File: src/rtl/yuv422_packer.sv
// yuv422_packer: pairs adjacent 4:4:4 YUV pixels into 4:2:2 words.
// Ports: in_* pixel handshake with in_sol, out_* pair handshake with out_eol, sticky sync_err.
module yuv422_packer #(
  parameter int BITS   = 9,
  parameter int LINE_W = 640
) (
  input  logic            clk,
  input  logic            rst,
  input  logic            in_valid,
  output logic            in_ready,
  input  logic            in_sol,
  input  logic [BITS-1:0] in_y,
  input  logic [BITS-1:0] in_u,
  input  logic [BITS-1:0] in_v,
  output logic            out_valid,
  input  logic            out_ready,
  output logic [BITS-1:0] out_y0,
  output logic [BITS-1:0] out_y1,
  output logic [BITS-1:0] out_u,
  output logic [BITS-1:0] out_v,
  output logic            out_eol,
  output logic            sync_err
);

  localparam int PAIRS = LINE_W / 2;
  localparam int CW    = (PAIRS > 1) ? $clog2(PAIRS) : 1;
  localparam logic [CW-1:0] LAST = CW'(PAIRS - 1);

  typedef enum logic {
    EVEN = 1'b0,
    ODD  = 1'b1
  } state_t;

  state_t          state;
  state_t          state_nx;
  logic [BITS-1:0] hy;
  logic [BITS-1:0] hu;
  logic [BITS-1:0] hv;
  logic [CW-1:0]   cnt;
  logic            in_xfer;
  logic            out_xfer;
  logic            load;
  logic            capture;
  logic            resync;
  logic [BITS:0]   su;
  logic [BITS:0]   sv;

  // In ODD the incoming pixel completes a pair, so the output
  // register must be free (or draining) before accepting it.
  assign in_ready = (state == EVEN) || !out_valid || out_ready;
  assign in_xfer  = in_valid && in_ready;
  assign out_xfer = out_valid && out_ready;
  assign load     = in_xfer && (state == ODD) && !in_sol;
  assign resync   = in_xfer && (state == ODD) && in_sol;
  assign capture  = in_xfer && ((state == EVEN) || in_sol);

  // Sign-extended sum; dropping bit 0 is a floor shift.
  assign su = {hu[BITS-1], hu} + {in_u[BITS-1], in_u};
  assign sv = {hv[BITS-1], hv} + {in_v[BITS-1], in_v};

  always_ff @(posedge clk) begin
    if (rst) state <= EVEN;
    else     state <= state_nx;
  end

  always_comb begin
    state_nx = state;
    unique case (state)
      EVEN:    if (in_xfer) state_nx = ODD;
      ODD:     if (load)    state_nx = EVEN;
      default: state_nx = EVEN;
    endcase
  end

  always_ff @(posedge clk) begin
    if (rst) begin
      hy        <= '0;
      hu        <= '0;
      hv        <= '0;
      cnt       <= '0;
      out_valid <= 1'b0;
      out_y0    <= '0;
      out_y1    <= '0;
      out_u     <= '0;
      out_v     <= '0;
      out_eol   <= 1'b0;
      sync_err  <= 1'b0;
    end else begin
      if (capture) begin
        hy <= in_y;
        hu <= in_u;
        hv <= in_v;
      end
      if (load) begin
        out_y0    <= hy;
        out_y1    <= in_y;
        out_u     <= su[BITS:1];
        out_v     <= sv[BITS:1];
        out_eol   <= (cnt == LAST);
        out_valid <= 1'b1;
      end else if (out_xfer) begin
        out_valid <= 1'b0;
      end
      if (in_xfer && in_sol)
        cnt <= '0;
      else if (load)
        cnt <= (cnt == LAST) ? '0 : cnt + 1'b1;
      if (resync)
        sync_err <= 1'b1;
    end
  end

endmodule
File: config.mk
export PLATFORM = asap7
export DESIGN_NAME = yuv422_packer
export DESIGN_NICKNAME = d
export VERILOG_FILES = /design/src/rtl/yuv422_packer.sv
export SDC_FILE = /design/constraint.sdc
export NUM_CORES = 1
export LEC_CHECK = 0
export BUFFER_PORTS_ARGS = -buffer_cell BUFx4_ASAP7_75t_R
export CAP_MARGIN = 40
export CORE_MARGIN = 1.5
export CORE_UTILIZATION = 35
export CORNER = BC
export DETAILED_ROUTE_END_ITERATION = 8
export HOLD_SLACK_MARGIN = 5.0
export SYNTH_ARGS = -nofsm -noshare
export SYNTH_HDL_FRONTEND = slang
export SYNTH_SLANG_ARGS = --single-unit
File: constraint.sdc
# times in ps, capacitances in fF
create_clock -name clk -period 610 [get_ports clk]
set_input_delay 30.5 -clock clk [delete_from_list [all_inputs] [get_ports clk]]
set_output_delay 30.5 -clock clk [all_outputs]
set_load 5 [all_outputs]
# [After elaboration in Yosys (flattened, before gate mapping)]
# Index checks and enable logic that the tools add are counted.
[classes] add_sub_neg=3 n_mux=6 n_eq_ne=1 n_bitwise=1 reduce_logical=14
[op_table] op="adder 9 x 9 -> 10 bit" n=2
[op_table] op="adder 9 x 1 -> 9 bit (second input constant)" n=1
[op_table] op="equality test 9 bit (second input constant)" n=1
[op_table] op="2-to-1 mux 9 bit" n=1
[op_table] op="logical AND 1 bit" n=7
[op_table] op="2-to-1 mux 1 bit" n=4
[op_table] op="logical OR 1 bit" n=3
[op_table] op="logical NOT 1 bit" n=2
[op_table] op="one-hot mux 1 bit (2 select lines)" n=1
[op_table] op="nonzero test 2 bit" n=1
[op_table] op="OR reduction 2 bit" n=1
[op_table] op="inverter 1 bit" n=1
[word_totals] in_bits=32 regBits=76 output_inout_bits=40

# [Depth between registers and ports, before layout]
# Gate-level depths: netlist of run 1.
[logic_depth] depth_word=8 depth_mapped=12 ltp_nobuf=12

# [Least setup slack after synthesis of run 1]
# No wires, ideal clock.
[synth_path] path_type="register to register" startpoint="register hu[0]" endpoint="register out_u[7]" path_stages_with_launch=13 synth_period_minus_slack_ps=271.9 slack_ps=338.1 t_required_ps=594.8 arrival_ps=256.7 setup_time_ps=15.2 path_buffers=0 path_cell_list="DFFHQNx1 -> INVx1 -> AND2x2 -> FAx1 -> INVx1 -> MAJx2 -> AO221x1 -> AND2x2 -> MAJx2 -> MAJx2 -> FAx1 -> NAND2x1 -> OA211x2"
[synth_via] elab_chain_len=1
[synth_lines] item="start, declared" line_no="37" source="logic [BITS-1:0] hu;"
[synth_lines] item="start signal, assigned" line_no="91" source="hu <= in_u;"
[synth_lines] item="adder 9 x 9 -> 10 bit" line_no="58" source="assign su = {hu[BITS-1], hu} + {in_u[BITS-1], in_u};"
[synth_lines] item="end signal, assigned" line_no="97" source="out_u <= su[BITS:1];"
[synth_lines] item="end, declared" line_no="19" source="output logic [BITS-1:0] out_u,"
# Every way passes these cells.
# A chain may end at the register's enable or synchronous reset.

# [Worst setup path in the final report of run 1]
# Ends and elaborated chain as after synthesis.

==> results of run 1 <==
[through the flow]
step	hold WS, ps	cells
2_1_floorplan	41.2	431
4_1_cts	5.41	592
6_report	8.79	605
5_1_grt	5.11	605
3_3_place_gp	46.9	571
3_5_place_dp	46.5	571
[worst min path at each step]
stage	end	slack [ps]	cells after the start
after floorplan	state	41	1
after global placement	out_u[4]	47	2
after detailed placement	out_u[4]	47	2
after CTS	hy[3]	5	2
after global routing	hu[7]	5	2
final	hv[7]	9	2
[sequential cells by signal, indices dropped and copies added (netlist names)]
| signal | cells |
|---|---|
| out_y0 | 9 |
| state | 1 |
| hv | 9 |
| cnt | 9 |
| out_y1 | 9 |
| out_v | 9 |
| out_u | 9 |
| sync_err | 1 |
| hy | 9 |
| out_eol | 1 |
| hu | 9 |
| out_valid | 1 |
[kinds of logic after synthesis]
group	count (synthesis)	synth area share [%]
xor+xnor	24	6.93
compound gates	90	19.3
fa+ha+maj	15	4.07
buf+inv	94	8.69
flops	76	39.9
simple gates	132	21.1
[repair_timing]
item | 4_1_cts | 5_1_grt
hold buffers | 5 | 12
hold endpoints to repair | 5 | 12
gates resized for setup | 0 | 0
[synthesized netlist by cell type (2+ instances only)]
library cell	count	area [um^2]
DFFHQNx1	76	22.2
INVx1	70	3.06
OA211x2	63	7.35
NAND2x1	55	4.81
BUFx2	23	1.68
OR2x2	18	1.57
AND2x2	16	1.40
OR3x1	16	1.40
XNOR2x2	16	2.57
AND3x1	11	0.962
MAJx2	11	1.44
NOR2x1	9	0.787
XOR2x2	8	1.28
OA21x2	6	0.612
AO22x1	5	0.656
OAI21x1	5	0.583
FAx1	4	0.816
AO21x1	3	0.262
AO221x1	3	0.437
OR4x1	3	0.306
AND4x1	2	0.204
[per-layer routing]
| metal | routed length [um] | track usage (%) |
|---|---|---|
| M2 | 439 | 11.9 |
| M3 | 481 | 9.71 |
| M4 | 92 | 3.13 |
| M5 | 35 | 1.74 |
| M6 | 0 | 0 |
| M7 | 0 | 0 |
[layout make-up]
class | instances | area share [%]
repair buffers | 90 | 13.0
flip-flops and latches | 76 | 32.4
well taps | 92 | 3.93
clock inverters | 1 | 0.107
clock buffers | 15 | 4.29
multi-input cells | 261 | 41.8
inverters | 70 | 4.48
[worst register-to-register path: cells and delay by family, from the launching register on]
kind / cells / stage delay (ps)
buffers and inverters: 2 / 21
AND/OR/NAND/NOR: 3 / 48
AO/OA/AOI/OAI: 2 / 43
flip-flops: 1 / 43
adder cells (fa/ha/maj): 5 / 118
[power by group through the flow]
stage          combinational [mW]  clock [mW]  sequential [mW]
2_1_floorplan              0.0738           0            0.214
3_3_place_gp               0.0949           0            0.215
3_5_place_dp               0.0954           0            0.215
4_1_cts                    0.0965       0.208            0.208
5_1_grt                     0.102       0.214            0.208
6_report                   0.0974       0.205            0.208
==> impl_metrics.tcl, run 1 <==
set metrics [dict create \
    setup_violations 0 \
    fin_crit_sh_pct 46.1 \
    drive_gt1_share_pct 48.3 \
    rr_worst_depth 12 \
    yosysWarnings 1 \
    postCtsSetupBuffers 0 \
    startpoint_type "flip-flop" \
    peakVddDrop_mv 2.12 \
    final_common_cell "BUFx4" \
    critical_path.top_delay_family "adder cells" \
    vias 3759 \
    syn_to_final_growth_pct 23.1 \
    yosysUniqueCellTypes 29 \
    crit_cells 12 \
    tns_ps 0 \
    fp.dieArea_um2 243 \
    reg2reg_slack_ps 329 \
    power_uw 510 \
    cts_tree "done" \
    setup_ws_ps 329 \
    multiInputGateArea_um2 28.5 \
    clock_latency_ps 48 \
    netlist_area_um2 55.5 \
    drt_wl_total_um 1050 \
    drv_slew 0 \
    grt_max_degree 68 \
    gp_congestion 0.518 \
    p_switching_uw 123 \
    cts_inserted_buffers 9 \
    core-area_um2 156 \
    cap_violations 0 \
    place_ws_ps 321 \
    critical_path_buf_inv_count 2 \
    netSwitchingFraction_pct 24.1 \
    chipHeight_um 15.6 \
    ys_seq_elements 76 \
    internal_power_uw 387 \
    worstSetupEndpointType "flip-flop" \
    drc 0 \
    clockBufferDepth 2 \
    first_iter_violations 64 \
    rsz0062_at_grt "no" \
    fill_cells 777 \
    grt_use_total_pct 5.39 \
    clk_transition_reported_paths_ps 19 \
    slew-limit-headroom_pct 44.5 \
    n_antenna_cell 0 \
    async_flop_share_pct 0 \
    cpPeakStageDelay_ps 43 \
    final_hold_viol_count 0 \
    drt_pass1_iterations 4 \
    crit_start "hu[0]" \
    cp_common_cell "MAJx2" \
    final_area_um2 68.3 \
    dp_hpwl_um 742 \
    grt_pass1_wl_um 1690 \
    gr-total-overflow 0 \
    combPwrFrac_pct 19.1 \
    leakagePower_nw 46.7 \
    tightest_slew_ps 178 \
    htreeDepth 3 \
    root_buffer "BUFx4" \
    utilization_pct 43.7 \
    syn_area_per_cell_um2 0.129 \
    die_w_um 15.6 \
    power_density_nw_per_um2 7460 \
    critPathKind "flip-flop to flip-flop" \
    grt_pass1_vias 3418 \
    layout_common_cells "80 x BUFx4, 76 x DFFHQNx1, 70 x INVx1" \
    antenna_left 0 \
    timing.rr.start "hu[0]" \
    ys.flop_type "DFFHQNx1" \
    start_util_pct 35.5 \
    ios 72 \
    path_cells "INVx1 -> AND2x2 -> FAx1 -> INVx1 -> MAJx2 -> AO221x1 -> AND2x2 -> MAJx2 -> MAJx2 -> FAx1 -> NAND2x1 -> OA211x2" \
    vias_per_cell 6.21 \
    synth-seq-area-share_pct 39.9 \
    portBuffers 71 \
    max_freq_mhz 3550 \
    ff_latch_area_um2 22.2 \
    core.rowCount 46 \
    power_frac_seq_pct 40.7 \
    p_clk_share_pct 40.2 \
    fin_skew_ps 3.06 \
    place_area_um2 63.8 \
    cp.required_ps 649 \
    regToRegEndpoint "out_u[7]" \
    nNetsFinal 544 \
    critPathCapture "out_u[7]" \
    crit_slowest_cell "DFFHQNx1" \
    numClockSinks 76 \
    crit_path_max_fanout 3 \
    synth_fp_nets 467 \
    crit_arrival_ps 321 \
    hold_class "input port to flip-flop" \
    outcome "finished, final reports clean" \
    min-delay-start "in_v[7]" \
    fin_crit_ps 281 \
    netlist_instances 431 \
    detail_route.wl_per_cell_um 1.73 \
]
Power figures use the tool's default switching activity.
==> run 2: changes to the inputs <==
clock period = 240 ps   (was 610 ps; I/O delays follow)
==> impl_metrics.tcl, run 2 (synthesis gave the netlist of run 1 again) <==
set metrics [dict create \
    ff_latch_area_um2 22.2 \
    clk_transition_reported_paths_ps 17 \
    fill_cells 784 \
    final_cells 679 \
    ios 72 \
    core-area_um2 156 \
    first_iter_violations 70 \
    outcome "finished with violations" \
    cts_tree "done" \
    antenna_left 0 \
    dr.max_layer_used "M5" \
    start_util_pct 35.5 \
    regToRegEndpoint "out_u[7]" \
    final_hold_viol_count 0 \
    m2_length_um 467 \
    m3_length_um 511 \
    critPathCapture "out_u[7]" \
    nNetsFinal 618 \
    clock_latency_ps 47 \
    critPathKind "flip-flop to flip-flop" \
    rsz0062_at_grt "yes" \
    hold_class "input port to flip-flop" \
    dp_hpwl_um 794 \
    grt_use_total_pct 5.59 \
    n_antenna_cell 0 \
    gp_congestion 0.519 \
    place_area_um2 66.4 \
    root_buffer "BUFx4" \
    chipHeight_um 15.6 \
    p_clk_share_pct 28.8 \
    wl_m4_um 84 \
    syn_to_final_growth_pct 31.2 \
    slew-limit-headroom_pct 77.6 \
    rr_worst_depth 12 \
    grt_max_degree 40 \
    netSwitchingFraction_pct 26.8 \
    reg2reg_slack_ps -19 \
    power_frac_seq_pct 46.2 \
    vias 4125 \
    p_switching_uw 306 \
    cts_resized 0 \
    grt_pass1_vias 3881 \
    peakVddDrop_mv 3.36 \
    layout_common_cells "80 x BUFx4, 76 x DFFHQNx1, 70 x INVx1" \
    final_area_um2 72.8 \
    setup_ws_ps -19.3 \
    numClockSinks 76 \
    multiInputGateArea_um2 28.5 \
    cap_violations 0 \
    fin_skew_ps 2.55 \
    hold-worst-slack_ps 8.95 \
    detail_route.wl_per_cell_um 1.63 \
    violations "negative setup slack" \
    final_common_cell "BUFx4" \
    leakagePower_nw 49.9 \
    drc 0 \
    grt_pass1_wl_um 1780 \
    fp.dieArea_um2 243 \
    tns_ps -36.2 \
    setup_violations 3 \
    fin_crit_sh_pct 108 \
    portBuffers 71 \
    cts_inserted_buffers 9 \
    internal_power_uw 833 \
    tightest_slew_ps 71.8 \
    drv_slew 0 \
    drt_pass1_iterations 4 \
    dp_cells 599 \
    max_freq_mhz 3860 \
    gr-total-overflow 0 \
    startpoint_type "flip-flop" \
    core.rowCount 46 \
    htreeDepth 3 \
    vias_per_cell 6.08 \
    drt_wl_total_um 1110 \
    fin_crit_ps 259 \
    cp.required_ps 280 \
    drive_gt1_share_pct 54.9 \
    combPwrFrac_pct 25.0 \
    clockBufferDepth 2 \
    crit_path_max_fanout 2 \
    timing.rr.start "hu[0]" \
    die_w_um 15.6 \
    crit_start "hu[0]" \
    worstSetupEndpointType "flip-flop" \
    power_density_nw_per_um2 15600 \
    crit_arrival_ps 299 \
]
[run 2: cell types whose count changed in the layout (fill, tap and decap cells not counted), sizes merged]
| cell | previous run | this run |
|---|---|---|
| BUF | 105 | 180 |
| INV | 71 | 70 |
[run 2: cell type report]
class / count / share of cell area (%)
clock buffer: 16 / 2.36
multi-input combinational: 261 / 39.2
tap: 92 / 3.68
sequential: 76 / 30.4
inverter: 70 / 4.20
timing repair buffer: 164 / 20.2
[run 2: worst max-delay path, cell delays in order (launching register included)]
cell,delay (ps)
DFFHQNx1,41
INVx1,9
AND2x2,17
FAx1,19
INVx1,8
MAJx2,20
AO221x1,20
AND2x2,15
MAJx2,18
MAJx2,20
FAx1,33
NAND2x1,10
OA211x2,21
[run 2: metrics by stage]
step / setup slack, ps / util (%) / total power [mW]
after floorplan: -25.6 / - / 0.730
after global placement: -23.1 / 42.5 / 0.803
after detailed placement: -25.2 / 42.5 / 0.804
after CTS: -18.5 / 46.4 / 1.14
after global routing: -28.6 / 46.6 / 1.17
final: -19.3 / 46.6 / 1.14
[run 2: worst min-delay path by stage]
stage	start	endpoint	slack, ps	cells past startpoint
3_3_place_gp	rst	out_eol	34	2
4_1_cts	in_v[6]	hv[6]	5	3
2_1_floorplan	in_valid	state	23	1
6_report	rst	out_eol	9	4
3_5_place_dp	rst	out_eol	34	2
5_1_grt	rst	out_eol	7	4
[run 2: timing repair]
item	CTS	global route
pin swaps	3	0
hold buffers	59	1
setup endpoints to repair	4	4
endpoints found under the hold margin	35	1
setup buffers	1	3
[run 2: power groups by stage]
stage | Combinational, mW | Clock, mW | Sequential [mW]
after global placement | 0.260 | 0 | 0.543
after CTS | 0.284 | 0.334 | 0.526
after global routing | 0.298 | 0.349 | 0.527
final | 0.285 | 0.328 | 0.526
after detailed placement | 0.261 | 0 | 0.543
after floorplan | 0.187 | 0 | 0.543
[run 2: per-layer routing]
metal / up-vias / global-route usage (%)
M6: 0 / 0
M4: 48 / 1.81
M7: - / 0
M1: 1720 / -
M5: 0 / 2.32
M2: 2184 / 12.5
M3: 173 / 10.7
